### config.mk
export PLATFORM = asap7
export DESIGN_NAME = polar_serial_encoder_flat
export DESIGN_NICKNAME = d
export VERILOG_FILES = /design/src/rtl/polar_serial_encoder_pkg.sv /design/src/rtl/polar_serial_encoder_if.sv /design/src/rtl/polar_serial_encoder_row_gen.sv /design/src/rtl/polar_serial_encoder.sv /design/src/flat_wrapper.sv
export SDC_FILE = /design/constraint.sdc
export NUM_CORES = 1
export LEC_CHECK = 0
export ABC_AREA = 0
export BUFFER_PORTS_ARGS = -buffer_cell BUFx2_ASAP7_75t_R
export CAP_MARGIN = 20
export CORE_MARGIN = 1.2
export CORE_UTILIZATION = 56
export CORNER = TC
export CTS_CLUSTER_DIAMETER = 40
export DETAILED_ROUTE_END_ITERATION = 16
export PLACE_DENSITY = 0.79
export RECOVER_POWER = 25
export SYNTH_ARGS = -nofsm -noshare
export SYNTH_HDL_FRONTEND = slang
export SYNTH_SLANG_ARGS = --single-unit
### constraint.sdc
# times in ps, capacitances in fF
create_clock -name clk -period 230 [get_ports clk]
set_input_delay 46 -clock clk [delete_from_list [all_inputs] [get_ports clk]]
set_output_delay 46 -clock clk [all_outputs]
set_load 0.5 [all_outputs]
### src/rtl/polar_serial_encoder_pkg.sv
// Shared types and helpers for the bit-serial polar encoder (package polar_pkg).
// Row steps use the Pascal-mod-2 recurrence. Row i, bit j is set when j is a bit-subset of i.
package polar_pkg;

  localparam int unsigned ROW_MAX = 1024;

  typedef enum logic [1:0] {IDLE, ACC, OUT} enc_state_t;

  function automatic int unsigned N_of(input int unsigned n);
    return 32'd1 << n;
  endfunction

  // One Pascal-XOR step: new[k] = row[k-1] ^ row[k], and new[0] is always 1.
  function automatic logic [ROW_MAX-1:0] row_next(input logic [ROW_MAX-1:0] row);
    return {row[ROW_MAX-2:0] ^ row[ROW_MAX-1:1], 1'b1};
  endfunction

endpackage

### src/rtl/polar_serial_encoder_if.sv
// Message-in / codeword-out handshake bundle for polar_serial_encoder.
interface polar_serial_encoder_if import polar_pkg::*; #(
  parameter int unsigned n = 2
);
  localparam int unsigned N = N_of(n);

  logic         u_valid;
  logic         u_ready;
  logic         u_bit;
  logic         x_valid;
  logic         x_ready;
  logic [N-1:0] x;

  modport master (output u_valid, u_bit, x_ready, input u_ready, x_valid, x);
  modport slave  (input u_valid, u_bit, x_ready, output u_ready, x_valid, x);
endinterface

### src/rtl/polar_serial_encoder_row_gen.sv
// Generates the rows of G_N in order using Pascal mod 2.
// load restarts the sequence at row 0 and takes priority over step.
module polar_row_gen import polar_pkg::*; #(
  parameter int unsigned n = 2,
  localparam int unsigned N = N_of(n)
) (
  input  logic         clk,
  input  logic         rst,
  input  logic         load,
  input  logic         step,
  output logic [N-1:0] row
);

  logic [ROW_MAX-1:0] wide_next;

  assign wide_next = row_next(ROW_MAX'(row));

  always_ff @(posedge clk) begin
    if (rst || load) begin
      row <= N'(1);
    end else if (step) begin
      row <= wide_next[N-1:0];
    end
  end

  if (N < ROW_MAX) begin : g_sink
    logic row_unused;
    assign row_unused = ^wide_next[ROW_MAX-1:N];
  end

endmodule

### src/rtl/polar_serial_encoder.sv
// Bit-serial polar encoder. It computes x = u * G_N in natural order and returns the codeword in parallel.
// Optional macro POLAR_FROZEN_FORCE_EN forces the bits at FROZEN_MASK positions to 0.
module polar_serial_encoder import polar_pkg::*; #(
  parameter int unsigned n = 2,
  parameter logic [N_of(n)-1:0] FROZEN_MASK = '0
) (
  input  logic                   clk,
  input  logic                   rst,
  polar_serial_encoder_if.slave  bus,
  output logic                   busy
);

  localparam int unsigned N = N_of(n);

  enc_state_t   state;
  logic [n-1:0] idx;
  logic [N-1:0] row;
  logic [N-1:0] acc;
  logic [N-1:0] acc_next;
  logic [N-1:0] x_q;
  logic         u_ready_q;
  logic         x_valid_q;
  logic         eff_bit;
  logic         xfer;
  logic         x_take;
  logic         last;

  assign xfer   = bus.u_valid & u_ready_q;
  assign x_take = x_valid_q & bus.x_ready;
  assign last   = (idx == n'(N - 1));

`ifdef POLAR_FROZEN_FORCE_EN
  assign eff_bit = bus.u_bit & ~FROZEN_MASK[idx];
`else
  logic mask_unused;
  assign mask_unused = ^FROZEN_MASK;
  assign eff_bit     = bus.u_bit;
`endif

  assign acc_next = acc ^ (eff_bit ? row : '0);

  polar_row_gen #(.n(n)) u_row_gen (
    .clk  (clk),
    .rst  (rst),
    .load (x_take),
    .step (xfer),
    .row  (row)
  );

  // In IDLE, acc is 0 and row is 1, so the first bit follows the same path as every later bit.
  // idx holds at N-1 through OUT and wraps only when the codeword is taken.
  always_ff @(posedge clk) begin
    if (rst) begin
      state     <= IDLE;
      idx       <= '0;
      acc       <= '0;
      x_q       <= '0;
      u_ready_q <= 1'b1;
      x_valid_q <= 1'b0;
      busy      <= 1'b0;
    end else begin
      case (state)
        IDLE, ACC: begin
          if (xfer) begin
            busy <= 1'b1;
            acc  <= acc_next;
            if (last) begin
              state     <= OUT;
              x_q       <= acc_next;
              u_ready_q <= 1'b0;
              x_valid_q <= 1'b1;
            end else begin
              state <= ACC;
              idx   <= idx + 1'b1;
            end
          end
        end
        OUT: begin
          if (x_take) begin
            state     <= IDLE;
            idx       <= '0;
            acc       <= '0;
            u_ready_q <= 1'b1;
            x_valid_q <= 1'b0;
            busy      <= 1'b0;
          end
        end
        default: state <= IDLE;
      endcase
    end
  end

  assign bus.u_ready = u_ready_q;
  assign bus.x_valid = x_valid_q;
  assign bus.x       = x_q;

endmodule

### src/flat_wrapper.sv
// flat-port wrapper written by rule: the top's interface ports become plain ports
module polar_serial_encoder_flat import polar_pkg::*;
#(
  parameter int unsigned n = 2,
  parameter logic [N_of(n)-1:0] FROZEN_MASK = '0
)
  (clk, rst, busy, bus_u_valid, bus_u_bit, bus_x_ready, bus_u_ready, bus_x_valid, bus_x);
  polar_serial_encoder_if #(.n(n)) bus_i ();
  input  logic clk;
  input  logic rst;
  output logic busy;
  input wire logic [$bits(bus_i.u_valid)-1:0] bus_u_valid;
  input wire logic [$bits(bus_i.u_bit)-1:0] bus_u_bit;
  input wire logic [$bits(bus_i.x_ready)-1:0] bus_x_ready;
  output wire logic [$bits(bus_i.u_ready)-1:0] bus_u_ready;
  output wire logic [$bits(bus_i.x_valid)-1:0] bus_x_valid;
  output wire logic [$bits(bus_i.x)-1:0] bus_x;
  assign bus_i.u_valid = bus_u_valid;
  assign bus_i.u_bit = bus_u_bit;
  assign bus_i.x_ready = bus_x_ready;
  assign bus_u_ready = bus_i.u_ready;
  assign bus_x_valid = bus_i.x_valid;
  assign bus_x = bus_i.x;
  polar_serial_encoder #(.n(n), .FROZEN_MASK(FROZEN_MASK)) u_core (.clk(clk), .rst(rst), .bus(bus_i), .busy(busy));
endmodule
==> metrics.cfg, run 1 <==
[grt]
track_usage_pct = 5.37
grt_pass1_wl_um = 361
grt_pass1_vias = 845
grt_overflow_total = 0
grt_start_max_net_pins = 11

[sta]
clock_skew_ps = 3.87
max_slew_margin_pct = 81.9
finalMaxSlewViolations = 0
grt_setup_unrepaired = no
hold_viol_final = 0
fin_crit_ps = 203
finalSetupViolations = 0
worst_slew_pin_slew_ps = 57.9
timing.final.crit_share_pct = 88.3
tns_ps = 0
fmax_ghz = 4.93

[floorplan]
start_util_pct = 60.3
die_x_um = 7.25
rows = 17
die_area_um2 = 52.5
core_um2 = 21.8
die_h_um = 7.25
ios = 12

[drt]
drt-initial-drc-count = 38
antenna_left = 0
dr_wl_m3_um = 102
num_vias = 878
remaining_drc_errors = 0
wl_m4_um = 13
dr.max_layer_used = M5
wl_um = 213
routedWlPerCell_um = 1.44
via_per_inst = 5.93
wirelength_m2_um = 91
drt_pass1_iterations = 2

[cells_and_area]
multi_input_area_um2 = 6.93
final_layout_size_suffix_gt1_share_pct = 44.7
antenna_cells = 0
nNetsFinal = 120
instances_no_fill = 148
fill_cells = 116
ff_latch_area_um2 = 5.25
synthToLayoutAreaGrowth_pct = 15.1
postLayoutCoreUtil_pct = 69.4

[critical_path]
worst-setup-path-type = register to output pin
rr_startpoint = u_core.state[1]$_SDFFE_PP0P_
r2r_slack_ps = 30
cp.arrival_ps = 157
r2r_cells = 4
critPathMaxFanout = 6
cp-end-kind = output pin
r2r_end = u_core.bus.u_ready$_SDFFE_PP1P_
required_ps = 184
cp-start-kind = register

[pwr]
p_leak_nw = 13.7
powerDensity_nw_per_um2 = 12000
ir_drop_mv = 4.13
total_power_mw = 0.181

[job]
drv_cap = 0

[placed_design]
place_inst = 144
place_congestion = 0.477
io_buffers = 11
hpwl_um = 166

[synth]
ys_warn_count = 1
postSynthNetCount = 105
synth.cell_area_um2 = 13.2
synthTopCellsByArea = DFFHQNx1, AO21x1, OR3x1, OA211x2, INVx1
synthTopCellsByCount = DFFHQNx1, INVx1, AO21x1, OR3x1
ys_ff_latch = 18
syn_inst = 100
synth.top_cell.area_share_pct = 39.9
async_flop_share_pct = 0
yosysUniqueCellTypes = 27
yosys.area.top_type = DFFHQNx1
synth_ff_type = DFFHQNx1
synth.most_common_cell = DFFHQNx1
syn_avg_cell_area_um2 = 0.132
synth-seq-area-share_pct = 39.9

[min_path]
hold_path.class = input port to register
hp-start = rst
hold_path_depth = 2
min_delay_worst_endpoint = u_core.acc[2]$_SDFFE_PP0P_

[clock_network]
cts_sinks = 18
cts_tree = done
ctsHtreeMaxLevel = 1
cts_setup_buffers = 0
numCtsBuffers = 3
clock_latency_ps = 46
path_clk_slew_ps = 32
post_cts_resize_count = 0
cts_hold_buf = 0
root_buffer = BUFx2
clockBufferDepth = 2

[outcome]
status = completed

[registers in the layout, summed over array words and instances, names as in the netlist]
register / cells
u_core.bus.u_ready: 1
u_core.bus.x_valid: 1
u_core.busy: 1
u_core.u_row_gen.row: 3
u_core.bus.x: 4
u_core.idx: 2
u_core.acc: 4
u_core.state: 2
[report_power, final]
part	total, mW	switching (mW)	internal, mW
logic	0.0282	0.0137	0.0145
registers	0.102	0.00432	0.0976
clock network	0.0509	0.0295	0.0214
total	0.181	0.0475	0.133
[placed cells by master (no fill, tap or decap)]
cell type  instances
AND2x2             3
AND3x1             3
AND3x4             2
AND4x1             1
AND4x2             2
AO21x1             7
AO21x2             4
AO221x2            1
AOI21x1            4
BUFx2             14
BUFx4f             1
DFFHQNx1          18
INVx1             11
INVx2              2
INVx3              2
INVx4              1
NAND2x1            6
NOR2x1             4
NOR2x2             2
OA211x2            5
OA21x2             4
OAI21x1            2
OR2x2              3
OR3x1              7
OR3x2              1
XNOR2x2            3
XOR2x2             1
[per-stage QoR]
step                      setup WS [ps]  hold WS (ps)  area [um^2]
after detailed placement           29.7          66.3         14.9
after floorplan                    39.1          61.5         13.2
after CTS                          24.1          20.4         15.2
after global routing               20.9          19.6         15.1
final                              27.0          21.2         15.1
after global placement             34.3          66.3         14.9
[worst max-delay path by stage]
stage                                               start                               to  slack (ps)  depth (start not counted)
after floorplan              u_core.state[1]$_SDFFE_PP0P_  u_core.bus.u_ready$_SDFFE_PP1P_          39                          4
after global placement       u_core.state[1]$_SDFFE_PP0P_  u_core.bus.u_ready$_SDFFE_PP1P_          34                          4
after detailed placement     u_core.state[1]$_SDFFE_PP0P_  u_core.bus.u_ready$_SDFFE_PP1P_          30                          4
after CTS                 u_core.bus.u_ready$_SDFFE_PP1P_                      bus_u_ready          24                          2
after global routing      u_core.bus.u_ready$_SDFFE_PP1P_                      bus_u_ready          21                          2
final                     u_core.bus.u_ready$_SDFFE_PP1P_                      bus_u_ready          27                          2
[kinds of logic (layout without fill, tap and decap cells)]
logic type | Yosys count | after routing | synth area share, %
and+or+nand+nor | 34 | 34 | 26.4
AOI/OAI and AO/OA | 27 | 27 | 21.8
DFF | 18 | 18 | 39.9
xor gates and xnor gates | 4 | 4 | 4.88
buffers and inverters | 17 | 31 | 6.98
[layout make-up]
class	instances	area share, %
multi-input cells	65	45.8
repair buffers	11	5.30
clock buffers	4	2.22
well taps	34	6.55
flip-flops and latches	18	34.7
inverters	16	5.49
[worst max-delay path: stages (launching register included)]
cell and delay (ps):
DFFHQNx1 71, INVx4 19, BUFx2 21
[routing by layer]
layer | vias to the layer above | global-route usage, %
M7 | - | 0
M6 | 0 | 0
M5 | 0 | 2.17
M4 | 8 | 1.79
M3 | 33 | 10.0
M2 | 474 | 12.4
M1 | 363 | -
(Power assumes the default switching activity.)
==> run 2: changes to the inputs <==
CORE_UTILIZATION = 61   (was 56)
CTS_CLUSTER_SIZE = 12   (was not set)
PLACE_DENSITY = 0.84   (was 0.79)
clock period = 255 ps   (was 230 ps; I/O delays follow)
==> run 2 against run 1 <==
Sequential power is 9.9% lower; hold slack better by 4.9 ps; register-to-register slack better by 17 ps; via count is 4.2% higher; clock skew is 0.13 ps higher; clock power is 8.8% lower; first-iteration DRC count is 58% higher; critical path depth stayed put; non-clock buffer count stayed put; final cell count is 1.4% lower; count of clock-buffer cells in the layout stayed put; die area is 5.5% lower; largest cell class unchanged.
==> metrics.cfg, run 2 (synthesis results as in run 1) <==
[pwr]
ir_drop_mv = 3.98
powerDensity_nw_per_um2 = 10900
p_leak_nw = 13.6

[sta]
clock_skew_ps = 4.00
tns_ps = 0
finalMaxSlewViolations = 0
max_slew_margin_pct = 79.6
timing.final.crit_share_pct = 85.8
hold_viol_final = 0
finalSetupViolations = 0
worst_slew_pin_slew_ps = 65.3
fmax_ghz = 4.57
fin_crit_ps = 219
grt_setup_unrepaired = no

[critical_path]
required_ps = 204
cp.arrival_ps = 168
crit_chain = INVx1 -> BUFx2
max_stage_delay_ps = 62
cp_slowest_cell = DFFHQNx1
worst-setup-path-type = register to output pin
cp-end-kind = output pin
critPathBufInv = 2
cp-start-kind = register
critPathMaxFanout = 6
crit_family = flip-flops

[placed_design]
io_buffers = 11
hpwl_um = 172
place_congestion = 0.479
place_area_um2 = 14.8

[cells_and_area]
layout_common_cells = DFFHQNx1, BUFx2, INVx1
post-route-cell-area_um2 = 15.0
final_common_cell = DFFHQNx1
nNetsFinal = 120
synthToLayoutAreaGrowth_pct = 14.3
final_layout_size_suffix_gt1_share_pct = 43.9
antenna_cells = 0

[clock_network]
cts_hold_buf = 0
clockBufferDepth = 2
clock_latency_ps = 46
numCtsBuffers = 3
cts_tree = done
root_buffer = BUFx2
path_clk_slew_ps = 33
post_cts_resize_count = 0
cts_sinks = 18
ctsHtreeMaxLevel = 1
cts_setup_buffers = 0

[floorplan]
die_x_um = 7.04
rows = 16
start_util_pct = 66.3
die_h_um = 7.04
ios = 12
die_area_um2 = 49.6
core_um2 = 19.8

[outcome]
status = completed

[drt]
remaining_drc_errors = 0
antenna_left = 0
drt-initial-drc-count = 60
num_vias = 915
via_per_inst = 6.27
wl_um = 223
routedWlPerCell_um = 1.53
drt_pass1_iterations = 2

[grt]
grt_start_max_net_pins = 11
grt_overflow_total = 0
grt_pass1_vias = 883
track_usage_pct = 5.70
grt_pass1_wl_um = 360

[min_path]
hold_path.class = input port to register

[job]
drv_cap = 0

-- run 2: routing by layer --
metal,wire length (um),GRT usage (%)
M7,0,0
M6,0,0
M5,9,2.82
M4,16,1.75
M3,113,12.1
M2,83,11.0
-- run 2: path summary, 6_finish.rpt --
kind | to | startpoint | depth (start not counted) | slack (ps)
max reg2reg | u_core.bus.u_ready$_SDFFE_PP1P_ | u_core.state[1]$_SDFFE_PP0P_ | 4 | 47
min reg2reg | u_core.acc[3]$_SDFFE_PP0P_ | u_core.acc[3]$_SDFFE_PP0P_ | 2 | 68
max | bus_u_ready | u_core.bus.u_ready$_SDFFE_PP1P_ | 2 | 36
min | u_core.acc[2]$_SDFFE_PP0P_ | rst | 2 | 26
-- run 2: through the flow --
stage,power [mW],hold slack [ps],cells,utilization (%),setup slack [ps]
floorplan,0.117,63.5,100,-,64.1
global placement,0.121,65.2,142,74.6,51.3
detailed placement,0.121,68.7,142,74.6,50.6
CTS,0.164,25.8,146,76.3,45.1
global route,0.167,25.1,146,75.8,29.2
finish,0.164,26.1,146,75.8,36.2
-- run 2: where the power goes --
part | switching (mW) | internal [mW]
Sequential | 0.00388 | 0.0880
Clock | 0.0271 | 0.0193
Combinational | 0.0125 | 0.0130
Total | 0.0435 | 0.120
-- run 2: area by class of cell --
| class | instances | area (um^2) |
|---|---|---|
| multi-input combinational | 65 | 6.93 |
| inverter | 16 | 0.787 |
| fill | 110 | 4.80 |
| sequential | 18 | 5.25 |
| clock buffer | 4 | 0.335 |
| timing repair buffer | 11 | 0.802 |
| tap | 32 | 0.933 |
-- run 2: worst reg2reg max path: cells and delay by family (launching register included) --
kind / cells / stage delay [ps]
flip-flops: 1 / 80
buffers and inverters: 1 / 19
AO/OA/AOI/OAI: 1 / 20
AND/OR/NAND/NOR: 2 / 82
==> run 3: changes to the inputs <==
PLACE_DENSITY = 0.86   (was 0.84)
==> run 3 against run 2 <==
Flip-flop and latch count did not move; sequential power barely moved; final cell count fell by 0.68%; core utilization fell by 0.59 points; clock skew fell by 0.58 ps; clock power fell by 22%; maximum frequency rose by 1.0%; via count fell by 0.11%; global-route usage rose by 0.17 points; critical path type unchanged.
==> metrics.cfg, run 3 (synthesis results as in run 1) <==
[critical_path]
critPathMaxFanout = 6
cp-start-kind = register
required_ps = 204
crit_family = flip-flops
worst-setup-path-type = register to output pin
r2r_slack_ps = 47
max_stage_delay_ps = 61
cp-end-kind = output pin
critPathBufInv = 2
crit_chain = INVx1 -> BUFx2
cp.arrival_ps = 166
cp_slowest_cell = DFFHQNx1

[placed_design]
hpwl_um = 175
place_congestion = 0.470
io_buffers = 11
place_worst_setup_slack_ps = 49.2

[floorplan]
die_x_um = 7.04
die_area_um2 = 49.6
rows = 16
core_um2 = 19.8
die_h_um = 7.04
start_util_pct = 66.3
ios = 12

[pwr]
clkPwrFrac_pct = 23.5
seqPwrFrac_pct = 59.9
p_int_mw = 0.113
p_sw_mw = 0.0401
ir_drop_mv = 3.78
switching_share_pct = 26.1
combinationalPowerShare_pct = 16.6
p_leak_nw = 13.4
powerDensity_nw_per_um2 = 10300

[clock_network]
clockBufferDepth = 2
path_clk_slew_ps = 29
cts_hold_buf = 0
root_buffer = BUFx2
post_cts_resize_count = 0
ctsHtreeMaxLevel = 1
cts_setup_buffers = 0
cts_tree = done
cts_sinks = 18
numCtsBuffers = 3
clock_latency_ps = 44

[min_path]
hold_path.class = input port to register

[cells_and_area]
layout_common_cells = DFFHQNx1, BUFx2, INVx1
final_layout_size_suffix_gt1_share_pct = 43.4
nNetsFinal = 120
ff_latch_area_um2 = 5.25
multi_input_area_um2 = 6.93
synthToLayoutAreaGrowth_pct = 13.4
fill_cells = 101
final_common_cell = DFFHQNx1
antenna_cells = 0

[sta]
worst_slew_pin_slew_ps = 64.0
clock_skew_ps = 3.43
finalMaxSlewViolations = 0
setup_ws_ps = 38.3
fin_crit_ps = 217
max_slew_margin_pct = 80.0
tns_ps = 0
finalSetupViolations = 0
hold_viol_final = 0
timing.final.crit_share_pct = 85.0
fmax_ghz = 4.62
grt_setup_unrepaired = no

[drt]
drt_pass1_iterations = 2
wl_um = 217
remaining_drc_errors = 0
drt-initial-drc-count = 24
via_per_inst = 6.30
antenna_left = 0
routedWlPerCell_um = 1.50
num_vias = 914

[job]
drv_cap = 0

[grt]
grt_start_max_net_pins = 10
grt_pass1_wl_um = 377
track_usage_pct = 5.88
grt_overflow_total = 0
grt_pass1_vias = 853

[outcome]
status = completed

## run 3: cell types whose count changed in the layout (fill, tap and decap cells not counted), sizes merged
cell	before	now
BUF	15	14
## run 3: worst paths after layout
path / startpoint / to / depth (start not counted)
worst min-delay path: rst / u_core.acc[2]$_SDFFE_PP0P_ / 2
worst max-delay path: u_core.bus.u_ready$_SDFFE_PP1P_ / bus_u_ready / 2
worst min register to register: u_core.bus.x[0]$_SDFFE_PP0P_ / u_core.bus.x[0]$_SDFFE_PP0P_ / 2
worst max register to register: u_core.bus.u_ready$_SDFFE_PP1P_ / u_core.acc[1]$_SDFFE_PP0P_ / 4
## run 3: cell type report
cell class / count / area share, %
sequential: 18 / 35.2
timing repair buffer: 11 / 5.38
multi-input combinational: 65 / 46.4
clock buffer: 3 / 1.47
inverter: 16 / 5.28
tap: 32 / 6.26
## run 3: through the flow
step	std cells	hold slack (ps)	instance area, um^2	util (%)	power (mW)
6_report	145	28.9	14.9	75.2	0.154
5_1_grt	145	27.5	14.9	75.2	0.158
4_1_cts	145	29.0	15.0	75.7	0.154
3_5_place_dp	142	68.0	14.8	74.6	0.121
3_3_place_gp	142	66.3	14.8	74.6	0.121
2_1_floorplan	100	63.5	13.2	-	0.117
## run 3: metal layers
layer	GRT usage, %	wire (um)	vias to the layer above
M3	11.3	108	45
M6	0	0	0
M2	12.9	84	499
M5	2.39	6	0
M1	-	-	362
M7	0	0	-
M4	2.08	18	8
## run 3: power by group through the flow
stage / logic [mW] / clock network, mW / registers (mW)
floorplan: 0.0215 / 0 / 0.0951
global placement: 0.0252 / 0 / 0.0956
detailed placement: 0.0256 / 0 / 0.0956
CTS: 0.0257 / 0.0365 / 0.0921
global route: 0.0267 / 0.0394 / 0.0922
finish: 0.0255 / 0.0361 / 0.0920
